### src/rtl/torus_array_seq.sv
// torus_array_seq: job sequencer for an N_p x N_p weight-stationary systolic
// array. Each job first loads N_p B rows, then streams M A vectors. It
// generates skewed per-row A enables and per-column partial-sum valid strobes,
// waits for the array to drain, and then pulses done.
//
// Ports:
//   clk_i, reset          clock, asynchronous active-high reset
//   start_v_i/num_rows_i  job request and its A-row count M (captured on accept)
//   start_ready_o         sequencer idle and able to take a job
//   b_v_i/b_yumi_o        B-row source handshake; load_b_o mirrors b_yumi_o
//   a_v_i/a_yumi_o        A-vector source handshake
//   a_lane_en_o           per-row skewed A enables
//   ps_v_o                per-column partial-sum valid strobes
//   busy_o, done_o        job in progress / one-cycle completion pulse
module torus_array_seq #(
  parameter int unsigned N_p          = 4,
  parameter int unsigned rows_width_p = 16
) (
  input  logic                    clk_i,
  input  logic                    reset,
  input  logic                    start_v_i,
  input  logic [rows_width_p-1:0] num_rows_i,
  output logic                    start_ready_o,
  input  logic                    b_v_i,
  output logic                    b_yumi_o,
  output logic                    load_b_o,
  input  logic                    a_v_i,
  output logic                    a_yumi_o,
  output logic [N_p-1:0]          a_lane_en_o,
  output logic [N_p-1:0]          ps_v_o,
  output logic                    busy_o,
  output logic                    done_o
);

  localparam int unsigned acc_w   = 2 * N_p;
  localparam int unsigned b_cnt_w = $clog2(N_p);

  localparam logic [2:0] st_idle   = 3'd0;
  localparam logic [2:0] st_load_b = 3'd1;
  localparam logic [2:0] st_stream = 3'd2;
  localparam logic [2:0] st_drain  = 3'd3;
  localparam logic [2:0] st_done   = 3'd4;

  logic [2:0]              state_q,   state_d;
  logic [b_cnt_w-1:0]      b_cnt_q,   b_cnt_d;
  logic [rows_width_p-1:0] row_cnt_q, row_cnt_d;
  logic [rows_width_p-1:0] m_q,       m_d;
  logic [acc_w-1:0]        acc_sr_q,  acc_sr_d;

  logic start_rdy_c;
  logic b_take_c;
  logic a_take_c;
  logic done_c;

  // Next-state, counters and handshakes
  always_comb begin
    state_d     = state_q;
    b_cnt_d     = b_cnt_q;
    row_cnt_d   = row_cnt_q;
    m_d         = m_q;
    start_rdy_c = 1'b0;
    b_take_c    = 1'b0;
    a_take_c    = 1'b0;
    done_c      = 1'b0;

    case (state_q)
      st_idle: begin
        start_rdy_c = 1'b1;
        if (start_v_i) begin
          m_d       = num_rows_i;
          b_cnt_d   = '0;
          row_cnt_d = '0;
          state_d   = st_load_b;
        end
      end
      st_load_b: begin
        b_take_c = b_v_i;
        if (b_v_i) begin
          if (b_cnt_q == b_cnt_w'(N_p - 1)) begin
            state_d = (m_q != '0) ? st_stream : st_done;
          end else begin
            b_cnt_d = b_cnt_q + b_cnt_w'(1);
          end
        end
      end
      st_stream: begin
        // m_q is nonzero here, so m_q - 1 cannot underflow
        a_take_c = a_v_i;
        if (a_v_i) begin
          if (row_cnt_q == m_q - rows_width_p'(1)) begin
            state_d = st_drain;
          end else begin
            row_cnt_d = row_cnt_q + rows_width_p'(1);
          end
        end
      end
      st_drain: begin
        if (acc_sr_q == '0) state_d = st_done;
      end
      st_done: begin
        done_c  = 1'b1;
        state_d = st_idle;
      end
      default: state_d = st_idle;
    endcase

    // Accept history shifts every cycle; bubbles enter as zeros
    acc_sr_d = {acc_sr_q[acc_w-2:0], a_take_c};
  end

  always_ff @(posedge clk_i or posedge reset) begin
    if (reset) begin
      state_q   <= st_idle;
      b_cnt_q   <= '0;
      row_cnt_q <= '0;
      m_q       <= '0;
      acc_sr_q  <= '0;
    end else begin
      state_q   <= state_d;
      b_cnt_q   <= b_cnt_d;
      row_cnt_q <= row_cnt_d;
      m_q       <= m_d;
      acc_sr_q  <= acc_sr_d;
    end
  end

  // Every output is forced low while reset is asserted
  assign start_ready_o = start_rdy_c & ~reset;
  assign b_yumi_o      = b_take_c & ~reset;
  assign load_b_o      = b_take_c & ~reset;
  assign a_yumi_o      = a_take_c & ~reset;
  assign a_lane_en_o   = reset ? '0 : acc_sr_q[N_p-1:0];
  assign ps_v_o        = reset ? '0 : acc_sr_q[acc_w-1:N_p];
  assign busy_o        = (state_q != st_idle) & ~reset;
  assign done_o        = done_c & ~reset;

endmodule
### config.mk
export PLATFORM = asap7
export DESIGN_NAME = torus_array_seq
export DESIGN_NICKNAME = d
export VERILOG_FILES = /design/src/rtl/torus_array_seq.sv
export SDC_FILE = /design/constraint.sdc
export NUM_CORES = 1
export LEC_CHECK = 0
export ABC_CLOCK_PERIOD_IN_PS = 965
export BUFFER_PORTS_ARGS = -buffer_cell BUFx2_ASAP7_75t_R
export CAP_MARGIN = 25
export CORE_MARGIN = 1
export CORE_UTILIZATION = 60
export CORNER = TC
export DETAILED_ROUTE_END_ITERATION = 10
export PLACE_DENSITY = 0.83
export SETUP_SLACK_MARGIN = 5.0
export SLEW_MARGIN = 20
export SYNTH_ARGS = -nofsm -noshare
export SYNTH_HDL_FRONTEND = slang
export SYNTH_SLANG_ARGS = --single-unit
### constraint.sdc
# times in ps, capacitances in fF
create_clock -name clk_i -period 965 [get_ports clk_i]
set_input_delay 48.25 -clock clk_i [delete_from_list [all_inputs] [get_ports clk_i]]
set_output_delay 48.25 -clock clk_i [all_outputs]
set_load 2 [all_outputs]
# [After elaboration in Yosys (flattened, before gate mapping)]
# Cells that the tools add are included.
[totals] register_bits=45 latchBits=0 ramBits=0 romBits=0 in_bits=21 word_cells=60 mem_count=0
[op_classes] add_sub_neg=3 multipliers=0 div_mod_pow=0 n_lt_le_gt_ge=0 eq_ne=14 n_shift=0 n_mux=22 bitwise=6 reduce_logical=10
[op_table] cell="16-bit two-way mux" count=3
[op_table] cell="16-bit one-hot mux with 2 select lines" count=1
[op_table] cell="3-bit two-way mux" count=7
[op_table] cell="16-bit by 1-bit adder with 16-bit output (second input constant)" count=1
[op_table] cell="16-bit equality test" count=1
[op_table] cell="2-bit inequality test (second input constant)" count=8
[op_table] cell="16-bit nonzero test" count=1
[op_table] cell="16-bit by 1-bit subtractor with 16-bit output (second input constant)" count=1
[op_table] cell="3-bit one-hot mux with 4 select lines" count=1
[op_table] cell="8-bit zero test" count=1
[op_table] cell="4-bit two-way mux" count=2
[op_table] cell="4-bit AND reduction" count=2
[op_table] cell="3-bit by 2-bit equality test with 1-bit output (second input constant)" count=2
[op_table] cell="2-bit two-way mux" count=3
[op_table] cell="6-bit AND reduction" count=1
[op_table] cell="1-bit bitwise AND" count=5
[op_table] cell="1-bit two-way mux" count=4
[op_table] cell="2-bit one-hot mux with 2 select lines" count=1
[op_table] cell="2-bit nonzero test" count=2
[op_table] cell="3-bit by 1-bit equality test with 1-bit output (second input constant)" count=1
[op_table] cell="3-bit equality test (second input constant)" count=1
[op_table] cell="3-bit zero test" count=1
[op_table] cell="3-bit nonzero test" count=1
[op_table] cell="2-bit by 1-bit adder with 2-bit output (second input constant)" count=1
[op_table] cell="3 further kinds" count=3

# [Longest topological paths before layout]
# Gate-level depths: netlist of run 1.
[depth] word_depth=5 depth_mapped=10 depth_no_buf=8

# [Worst setup path before layout of run 1]
# Ideal clock, no wire load.
[synth_path] kind="reg2reg" start="register row_cnt_q[1]" end="register row_cnt_q[15]" setup_ps=8.7 t_arrival_ps=385.0 required_time_ps=956.3 path_slack_ps=571.3 stages_incl_launch_ff=9 path_buffers=0 path_cell_list="DFFASRHQNx1 -> OR5x1 -> OR2x2 -> OR4x1 -> OR3x1 -> OR3x1 -> OR2x2 -> OA211x2 -> AO221x1"
[synth_via] elab_chain_cells=4 elab_cells_between_ends=7 cone_classes="1 x add/sub; 2 x eq/ne; 3 x mux; 1 x reduce/logical"
[synth_rtl] element="from (decl)" line="46" rtl="logic [rows_width_p-1:0] row_cnt_q, row_cnt_d;"
[synth_rtl] element="from (signal assigned)" line="121" rtl="row_cnt_q <= row_cnt_d;"
[synth_rtl] element="16-bit by 1-bit adder with 16-bit output" line="93" rtl="row_cnt_d = row_cnt_q + rows_width_p'(1);"
[synth_rtl] element="16-bit two-way mux" line="90" rtl="if (row_cnt_q == m_q - rows_width_p'(1)) begin"
[synth_rtl] element="16-bit two-way mux" line="89" rtl="if (a_v_i) begin"
[synth_rtl] element="16-bit one-hot mux with 2 select lines" line="66" rtl="case (state_q)"
# Several ways; a longest one is shown, not always the timed one. The select of a mux whose other input is x is not followed.
# A chain may end at the register's enable or synchronous reset.

# [Final worst setup path of run 1]
[layout_path] start="register row_cnt_q[3]" end="register row_cnt_q[15]"
# Same word-level chain as after synthesis.

==> results of run 1 <==
-- cell families (layout without fill, tap and decap cells) --
| group | after synthesis | after routing |
|---|---|---|
| AND/OR/NAND/NOR | 128 | 128 |
| AO/OA/AOI/OAI | 58 | 58 |
| buffers and inverters | 52 | 88 |
| flip-flops | 45 | 45 |
| XOR/XNOR | 14 | 14 |
| adder cells (fa/ha/maj) | 1 | 1 |
| other | 1 | 45 |
-- flip-flops by register name, indices dropped and copies added (netlist names) --
name,count
state_q,3
b_cnt_q,2
acc_sr_q,8
m_q,16
row_cnt_q,16
-- area by class of cell --
class                           count  area [um^2]
Tie cell                           45         1.97
Sequential cell                    45         17.1
Inverter                           41         1.81
Timing Repair Buffer               39         2.86
Multi-Input combinational cell    201         21.2
Tap cell                           60         1.75
Clock buffer                        5        0.365
Fill cell                         356         19.2
Clock inverter                      3        0.321
-- worst max-delay path, stage by stage (launching register included) --
cell,delay (ps)
DFFASRHQNx1,89
OR5x1,64
OR2x2,37
OR4x1,52
OR3x1,42
OR3x1,42
OR2x2,31
OA211x2,32
AO221x1,31
-- cell usage after synthesis, types with 2 or more instances --
library cell / instances / area share (%)
AND2x2: 7 / 1.5
AND3x1: 22 / 4.7
AND4x1: 10 / 2.5
AND5x1: 6 / 1.7
AO21x1: 8 / 1.7
AO221x1: 13 / 4.6
AO32x1: 2 / 0.57
AOI21x1: 5 / 1.4
BUFx2: 10 / 1.8
DFFASRHQNx1: 45 / 42
INVx1: 41 / 4.4
NAND2x1: 23 / 4.9
NOR2x1: 28 / 6.0
OA211x2: 5 / 1.4
OA21x2: 18 / 4.5
OAI21x1: 2 / 0.57
OR2x2: 8 / 1.7
OR3x1: 13 / 2.8
OR4x1: 7 / 1.7
OR5x1: 2 / 0.57
XNOR2x2: 12 / 4.7
XOR2x2: 2 / 0.78
-- repair_timing --
action                                 CTS  global route
hold buffers                             0             4
endpoints found under the hold margin    0             4
setup endpoints to repair                0             0
resized for setup                        0             0
-- power groups by stage --
stage / clock (uW) / combinational, uW / sequential, uW
floorplan: 0 / 101 / 88.5
global route: 29.5 / 111 / 96.1
global placement: 0 / 104 / 95.5
CTS: 28.2 / 106 / 94.2
finish: 27.9 / 106 / 94.3
detailed placement: 0 / 106 / 96.0
-- routing by layer --
metal	track usage, %	vias to the layer above
M1	-	1154
M2	21.3	1675
M3	17.0	178
M4	2.67	31
M5	2.57	0
M6	0	0
M7	0	-
-- stage by stage --
step,setup slack [ps],util [%]
global placement,554,69.7
CTS,545,70.7
detailed placement,553,69.7
global route,530,71.2
finish,542,71.2
floorplan,571,-
-- layout by cell type (no fill, tap or decap), drive strengths merged, types with 2 or more instances in the layout --
cell type   n
AND2        7
AND3       22
AND4       10
AND5        7
AO21        8
AO221      13
AO32        2
AOI21       5
BUF        44
DFFASRHQN  45
INV        44
NAND2      23
NOR2       28
OA21       18
OA211       5
OAI21       2
OR2         8
OR3        13
OR4         7
OR5         2
TIEHI      45
XNOR2      12
XOR2        2
-- final timing paths --
path                                 end     startpoint  slack, ps  cells past startpoint
hold / removal                    m_q[7]  num_rows_i[7]          2                      2
min in group asynchronous    acc_sr_q[7]          reset         47                      2
hold reg to reg               b_cnt_q[1]     b_cnt_q[1]         56                      1
setup reg to reg           row_cnt_q[15]   row_cnt_q[3]        542                      8
max in group asynchronous  row_cnt_q[14]          reset        850                      2
setup / recovery           row_cnt_q[15]   row_cnt_q[3]        542                      8
==> impl_metrics.env, run 1 <==
export IMPL_period_needed_ps=423
export IMPL_report_power_total_uw=229
export IMPL_tightest_slew_ps=217
export IMPL_p_switching_uw=99.6
export IMPL_cts_setup_buffers=0
export IMPL_first_global_vias=2643
export IMPL_rsz0062_at_grt="false"
export IMPL_ctsHtreeMaxLevel=2
export IMPL_syn2layout_area_growth_pct=15.7
export IMPL_clk_latency_ps=59
export IMPL_cts_buffer_depth=2
export IMPL_num_antenna_cells=0
export IMPL_worst_ir_drop_vdd_mv=1.38
export IMPL_ys_types=32
export IMPL_path_clk_slew_ps=48
export IMPL_row_count=30
export IMPL_placed_cells=427
export IMPL_synth_warning_count=1
export IMPL_fin_setup_tns_ps=0
export IMPL_first_iter_violations=75
export IMPL_start_util_pct=61.5
export IMPL_worstHoldPathType="input pin to flip-flop"
export IMPL_max_slew_margin_rel_pct=32.2
export IMPL_cts_buffers_inserted=5
export IMPL_worstPathArrival_ps=480
export IMPL_final_hold_viol_count=0
export IMPL_startpoint_type="flip-flop"
export IMPL_synth_fa_ha_area_share_pct=0.321
export IMPL_core_um2=66.5
export IMPL_required_ps=1023
export IMPL_grt_max_degree=49
export IMPL_grt_use_total_pct=8.88
export IMPL_p_clk_share_pct=12.2
export IMPL_dieArea_um2=105
export IMPL_top_layer="M5"
export IMPL_ys_flop_type="DFFASRHQNx1"
export IMPL_p_int_uw=129
export IMPL_drv_slew=0
export IMPL_ys_ff_latch=45
export IMPL_finalSetupViolCount=0
export IMPL_wl_m2_um=265
export IMPL_design_area_um2=47.3
export IMPL_switching_share_pct=43.6
export IMPL_leakagePower_uw=0.0315
export IMPL_cp_max_fo=6
export IMPL_synth_comb_area_leader="simple AND/OR/NAND/NOR gates"
export IMPL_wl_m3_um=355
export IMPL_vias=3038
export IMPL_cts_tree="done"
export IMPL_pin_count=35
export IMPL_syn_cell_area_um2=40.9
export IMPL_viasPerCell=6.92
export IMPL_drcViolationCount=0
export IMPL_cts_root_buffer="BUFx2"
export IMPL_postSynthAreaPerCell_um2=0.137
export IMPL_yosysSeqAreaShare_pct=41.7
export IMPL_die_h_um=10.3
export IMPL_drive_gt1_share_pct=27.7
export IMPL_syn_inst=299
export IMPL_routed_wl_um=718
export IMPL_period_share_pct=43.8
export IMPL_holdWs_ps=1.69
export IMPL_synth_compound_area_share_pct=16.8
export IMPL_seq_power_share_pct=41.3
export IMPL_final_cells=439
export IMPL_hpwl_um=552
export IMPL_grt_remaining_overflow=0
export IMPL_synth_xor_xnor_area_share_pct=5.49
export IMPL_cp_end_kind="flip-flop"
export IMPL_status="complete, no violations"
export IMPL_drv_cap=0
export IMPL_power_density_nw_per_um2=4830
export IMPL_grt_pass1_wl_mm=1.18
export IMPL_drt_wirelength_per_cell_um=1.64
export IMPL_die_w_um=10.3
export IMPL_max_freq_mhz=2370
export IMPL_placed_cell_area_um2=46.3
export IMPL_clock_skew_ps=6.82
export IMPL_wl_m4_um=73
export IMPL_comb_power_share_pct=46.5
export IMPL_portBuffers=34
export IMPL_clkSinkCount=45
export IMPL_fin_nets=399
export IMPL_dr_pass1_iters=3
export IMPL_ant_nets=0
export IMPL_async_flop_share_pct=100
export IMPL_gp_congestion=0.549
export IMPL_synth_simple_gate_area_share_pct=29.2
export IMPL_worst_setup_path_type="flip-flop to flip-flop"
Power figures use the tool's default switching activity.
==> run 2: changes to the inputs <==
--- a/config.mk
+++ b/config.mk
@@ -5,14 +5,14 @@
 export SDC_FILE = /design/constraint.sdc
 export NUM_CORES = 1
 export LEC_CHECK = 0
-export ABC_CLOCK_PERIOD_IN_PS = 965
+export ABC_CLOCK_PERIOD_IN_PS = 390
 export BUFFER_PORTS_ARGS = -buffer_cell BUFx2_ASAP7_75t_R
 export CAP_MARGIN = 25
 export CORE_MARGIN = 1
-export CORE_UTILIZATION = 60
+export CORE_UTILIZATION = 59
 export CORNER = TC
 export DETAILED_ROUTE_END_ITERATION = 10
-export PLACE_DENSITY = 0.83
+export PLACE_DENSITY = 0.82
 export SETUP_SLACK_MARGIN = 5.0
 export SLEW_MARGIN = 20
 export SYNTH_ARGS = -nofsm -noshare
==> constraint.sdc (replaced) <==
# times in ps, capacitances in fF
create_clock -name clk_i -period 390 [get_ports clk_i]
set_input_delay 19.5 -clock clk_i [delete_from_list [all_inputs] [get_ports clk_i]]
set_output_delay 19.5 -clock clk_i [all_outputs]
set_load 2 [all_outputs]
==> run 2 against run 1 <==
  * Combinational power increased to 3.3 times the previous value
  * Highest routed layer unchanged
  * Critical path type unchanged
  * Global-route usage is 1.2 points higher
  * Critical path depth rose by 1
  * Cell count grew 15%
  * Total power rose to 2.7 times the previous value
  * Final area grew 12%
==> impl_metrics.env, run 2 (same netlist as run 1, synthesis figures left out) <==
export IMPL_vias=3388
export IMPL_cts_root_buffer="BUFx2"
export IMPL_grt_pass1_wl_mm=1.42
export IMPL_wl_m2_um=299
export IMPL_drv_cap=0
export IMPL_path_clk_slew_ps=42
export IMPL_startpoint_type="flip-flop"
export IMPL_dieArea_um2=107
export IMPL_grt_use_m4_pct=2.10
export IMPL_row_count=30
export IMPL_max_freq_mhz=2570
export IMPL_hpwl_um=613
export IMPL_report_power_total_uw=629
export IMPL_pin_count=35
export IMPL_dr_pass1_iters=4
export IMPL_leakagePower_uw=0.0383
export IMPL_syn2layout_area_growth_pct=29.1
export IMPL_seq_area_um2=17.1
export IMPL_design_area_um2=52.8
export IMPL_worstHoldPathType="input pin to flip-flop"
export IMPL_grt_max_degree=27
export IMPL_worst_ir_drop_vdd_mv=3.26
export IMPL_grt_remaining_overflow=0
export IMPL_cts_tree="done"
export IMPL_m3_usage_pct=21.2
export IMPL_cp_max_fo=6
export IMPL_clkSinkCount=45
export IMPL_worstPathArrival_ps=430
export IMPL_dp_slack_ps=2.52
export IMPL_m2_usage_pct=22.5
export IMPL_gp_congestion=0.542
export IMPL_num_antenna_cells=0
export IMPL_first_global_vias=3130
export IMPL_tightest_slew_ps=198
export IMPL_reg_top3="m_q x16, row_cnt_q x16, acc_sr_q x8"
export IMPL_max_slew_margin_rel_pct=38.2
export IMPL_start_util_pct=61.1
export IMPL_clock_skew_ps=5.49
export IMPL_status="complete, no violations"
export IMPL_required_ps=431
export IMPL_r2r_cells=9
export IMPL_core_um2=66.9
export IMPL_final_hold_viol_count=0
export IMPL_portBuffers=34
export IMPL_period_needed_ps=389
export IMPL_ant_nets=0
export IMPL_mostFrequentLayoutCell="BUFx2"
export IMPL_drive_gt1_share_pct=39.1
export IMPL_drcViolationCount=0
export IMPL_die_w_um=10.3
export IMPL_fin_util_pct=78.9
export IMPL_ctsHtreeMaxLevel=2
export IMPL_final_cell_mix="74 x BUFx2, 45 x DFFASRHQNx1, 45 x TIEHIx1, 40 x INVx1, 34 x BUFx3"
export IMPL_multi_input_area_um2=21.7
export IMPL_nFillCells=293
export IMPL_placed_cell_area_um2=48.6
export IMPL_wl_m3_um=468
export IMPL_fin_nets=463
export IMPL_drt_wirelength_per_cell_um=1.76
export IMPL_cp_end_kind="flip-flop"
export IMPL_first_iter_violations=58
export IMPL_drv_slew=0
export IMPL_viasPerCell=6.74
export IMPL_die_h_um=10.3
export IMPL_routed_wl_um=887
export IMPL_holdPathStages=4
export IMPL_finalWorstSetupSlack_ps=1.21
export IMPL_cts_buffer_depth=2
export IMPL_wl_m4_um=85
export IMPL_fin_setup_tns_ps=0
export IMPL_top_usage_layer="M2"
export IMPL_worst_setup_path_type="flip-flop to flip-flop"
export IMPL_clk_latency_ps=57
export IMPL_power_density_nw_per_um2=11900
export IMPL_rsz0062_at_grt="true"
export IMPL_period_share_pct=99.7
export IMPL_grt_use_total_pct=10.1
export IMPL_cts_buffers_inserted=5
export IMPL_finalSetupViolCount=0
[run 2: cell types whose count changed in the layout (fill, tap and decap cells not counted), moves of 2 or more]
cell    previous run  this run
BUFx2             43        74
INVx5              2         0
INVx4              0         2
AND5x1             6         4
BUFx3              1        34
AO21x2             0         2
AND5x2             1         3
[run 2: final timing paths]
check	from	end	slack, ps
max	m_q[2]	row_cnt_q[11]	1
min	b_v_i	b_cnt_q[1]	3
max reg2reg	m_q[2]	row_cnt_q[11]	1
min reg2reg	b_cnt_q[1]	b_cnt_q[1]	56
max in group asynchronous	reset	m_q[10]	273
min in group asynchronous	reset	state_q[1]	11
[run 2: metal layers]
layer / part of all wire [%] / vias to the layer above
M7: 0 / -
M1: - / 1284
M3: 53 / 248
M4: 9.6 / 39
M6: 0 / 0
M5: 3.7 / 0
M2: 34 / 1817
[run 2: final cells by class]
type                       count  area share [%]
multi-input combinational    202            41.0
tap                           60            3.31
clock buffer                   6           0.829
clock inverter                 2           0.331
inverter                      41            3.42
timing repair buffer         102            15.0
sequential                    45            32.3
tie                           45            3.73
[run 2: stage by stage]
| step | std cells | hold WS [ps] |
|---|---|---|
| floorplan | 343 | 25.4 |
| global placement | 453 | 43.4 |
| detailed placement | 453 | 44.2 |
| CTS | 496 | 2.29 |
| global route | 503 | 2.72 |
| finish | 503 | 2.86 |
[run 2: report_power, final]
| part | switching (uW) | total (uW) | internal (uW) |
|---|---|---|---|
| registers | 42.8 | 211 | 168 |
| logic | 175 | 353 | 179 |
| clock network | 46.2 | 64.3 | 18.1 |
| total | 264 | 629 | 365 |
[run 2: timing repair]
| item | CTS | global route |
|---|---|---|
| hold buffers | 34 | 0 |
| pin swaps | 0 | 7 |
| hold endpoints to repair | 37 | 0 |
| endpoints found under the setup margin | 11 | 13 |
| setup buffers | 1 | 6 |
| cloned | 0 | 1 |
| gates resized for setup | 2 | 3 |
[run 2: critical path, cell delays in order (launching register included)]
cell         delay, ps
DFFASRHQNx1         78
AND5x2              53
XNOR2x2             41
OR3x1               31
AND3x1              18
OR5x1               51
NOR3x1              25
BUFx3               25
AO221x1             28
AO21x1              21
==> run 3: changes to the inputs <==
--- a/config.mk
+++ b/config.mk
@@ -9,10 +9,10 @@
 export BUFFER_PORTS_ARGS = -buffer_cell BUFx2_ASAP7_75t_R
 export CAP_MARGIN = 25
 export CORE_MARGIN = 1
-export CORE_UTILIZATION = 59
+export CORE_UTILIZATION = 50
 export CORNER = TC
 export DETAILED_ROUTE_END_ITERATION = 10
-export PLACE_DENSITY = 0.82
+export PLACE_DENSITY = 0.71
 export SETUP_SLACK_MARGIN = 5.0
 export SLEW_MARGIN = 20
 export SYNTH_ARGS = -nofsm -noshare
==> run 3 against run 2 <==
  * Sequential power about the same
  * First-iteration DRC count up 62%
  * Cell count up 0.99%
==> impl_metrics.env, run 3 (same netlist as run 1, synthesis figures left out) <==
export IMPL_status="complete, no violations"
export IMPL_final_hold_viol_count=0
export IMPL_cp_end_kind="flip-flop"
export IMPL_holdPathStages=4
export IMPL_placed_cell_area_um2=49.1
export IMPL_grt_remaining_overflow=0
export IMPL_startpoint_type="flip-flop"
export IMPL_worst_hold_path_endpoint="b_cnt_q[1]"
export IMPL_die_h_um=11.0
export IMPL_wl_m4_um=62
export IMPL_finalWorstSetupSlack_ps=11.7
export IMPL_drive_gt1_share_pct=38.5
export IMPL_r2r_cells=9
export IMPL_max_slew_margin_rel_pct=44.2
export IMPL_leakagePower_uw=0.0386
export IMPL_cpPeakStageDelay_ps=77
export IMPL_p_int_uw=367
export IMPL_gp_congestion=0.546
export IMPL_fin_nets=462
export IMPL_p_switching_uw=256
export IMPL_grt_pass1_wl_mm=1.35
export IMPL_pin_count=35
export IMPL_dieArea_um2=122
export IMPL_mostFrequentLayoutCell="BUFx2"
export IMPL_r2r_start="m_q[2]"
export IMPL_seq_power_share_pct=33.4
export IMPL_dr_pass1_iters=4
export IMPL_tightest_slew_ps=179
export IMPL_core_um2=79.9
export IMPL_drv_slew=0
export IMPL_ant_nets=0
export IMPL_drcViolationCount=0
export IMPL_portBuffers=34
export IMPL_viasPerCell=6.55
export IMPL_regToRegSetupSlack_ps=12
export IMPL_min_delay_start="b_v_i"
export IMPL_final_cell_mix="73 x BUFx2, 45 x DFFASRHQNx1, 45 x TIEHIx1, 40 x INVx1, 33 x BUFx3"
export IMPL_routed_wl_um=820
export IMPL_worst_ir_drop_vdd_mv=3.30
export IMPL_wl_m3_um=408
export IMPL_worstHoldPathType="input pin to flip-flop"
export IMPL_wl_m2_um=320
export IMPL_first_iter_violations=94
export IMPL_cts_buffers_inserted=5
export IMPL_crit_slowest_cell="DFFASRHQNx1"
export IMPL_design_area_um2=52.7
export IMPL_nFillCells=409
export IMPL_cpLargestDelayFamily="simple AND/OR/NAND/NOR gates"
export IMPL_dp_slack_ps=3.73
export IMPL_die_w_um=11.0
export IMPL_rsz0062_at_grt="true"
export IMPL_cts_tree="done"
export IMPL_grt_max_degree=27
export IMPL_p_clk_share_pct=11.3
export IMPL_hpwl_um=619
export IMPL_r2r_end="row_cnt_q[0]"
export IMPL_cts_root_buffer="BUFx2"
export IMPL_start_util_pct=51.2
export IMPL_worst_setup_path_type="flip-flop to flip-flop"
export IMPL_holdWs_ps=4.28
export IMPL_cts_buffer_depth=2
export IMPL_clkSinkCount=45
export IMPL_path_cells="AND5x2 -> AND5x1 -> OA21x2 -> AOI21x1 -> OR4x1 -> BUFx3 -> OA31x2 -> AND2x2 -> AO21x1"
export IMPL_required_ps=446
export IMPL_drv_cap=0
export IMPL_power_density_nw_per_um2=11800
export IMPL_comb_power_share_pct=55.3
export IMPL_num_antenna_cells=0
export IMPL_finalSetupViolCount=0
export IMPL_reg_top3="m_q x16, row_cnt_q x16, acc_sr_q x8"
export IMPL_path_clk_slew_ps=44
export IMPL_worstPathArrival_ps=434
export IMPL_ctsHtreeMaxLevel=2
export IMPL_first_global_vias=3001
export IMPL_fin_setup_tns_ps=0
export IMPL_grt_use_total_pct=8.44
export IMPL_clk_latency_ps=58
export IMPL_row_count=33
export IMPL_cp_max_fo=14
export IMPL_vias=3325
export IMPL_period_needed_ps=378
export IMPL_max_freq_mhz=2640
export IMPL_period_share_pct=97.0
export IMPL_path_buf_inv=1
export IMPL_clock_skew_ps=6.27
export IMPL_switching_share_pct=41.1
export IMPL_syn2layout_area_growth_pct=28.8
export IMPL_drt_wirelength_per_cell_um=1.61
==> run 3: how the worst max path moves through the flow <==
stage	from	endpoint	slack, ps	cells after the start
after CTS	m_q[1]	row_cnt_q[1]	9	9
after detailed placement	m_q[1]	row_cnt_q[10]	4	9
final	m_q[2]	row_cnt_q[0]	12	9
after floorplan	row_cnt_q[3]	row_cnt_q[15]	3	8
after global placement	m_q[1]	row_cnt_q[13]	8	9
after global routing	m_q[0]	row_cnt_q[0]	3	9
==> run 3: power groups by stage <==
stage                     combinational [uW]  sequential [uW]  clock, uW
after detailed placement                 329              214          0
after CTS                                337              210       71.3
after global routing                     360              212       75.2
after floorplan                          250              219          0
final                                    345              208       70.6
after global placement                   326              214          0
==> run 3: timing repair <==
item / CTS / global route
setup buffers: 0 / 4
pin swaps: 0 / 4
hold endpoints to repair: 37 / 0
hold buffers: 34 / 0
resized for setup: 2 / 0
setup endpoints to repair: 11 / 15
==> run 3: cell type report <==
class	count	area, um^2	area share (%)
repair buffers	102	7.99	15.2
inverters	41	1.81	3.43
tie cells	45	1.97	3.74
multi-input cells	201	21.2	40.3
clock buffers	6	0.539	1.02
flip-flops and latches	45	17.1	32.4
clock inverters	2	0.160	0.305
well taps	66	1.92	3.65
==> run 3: through the flow <==
stage / util, % / instances / power (uW)
detailed placement: 61.5 / 462 / 544
finish: 65.9 / 508 / 624
global placement: 61.5 / 462 / 540
global route: 65.9 / 508 / 647
CTS: 65.5 / 504 / 618
floorplan: - / 343 / 469
==> run 3: worst reg2reg max path, stage by stage (launching register included) <==
cell         delay [ps]
DFFASRHQNx1          77
AND5x2               52
AND5x1               53
OA21x2               29
AOI21x1               9
OR4x1                43
BUFx3                24
OA31x2               39
AND2x2               30
AO21x1               21
==> run 3: per-layer routing <==
layer	track usage, %	part of all wire [%]
M7	0	0
M6	0	0
M5	2.70	3.5
M4	2.23	7.6
M3	17.2	50
M2	19.1	39
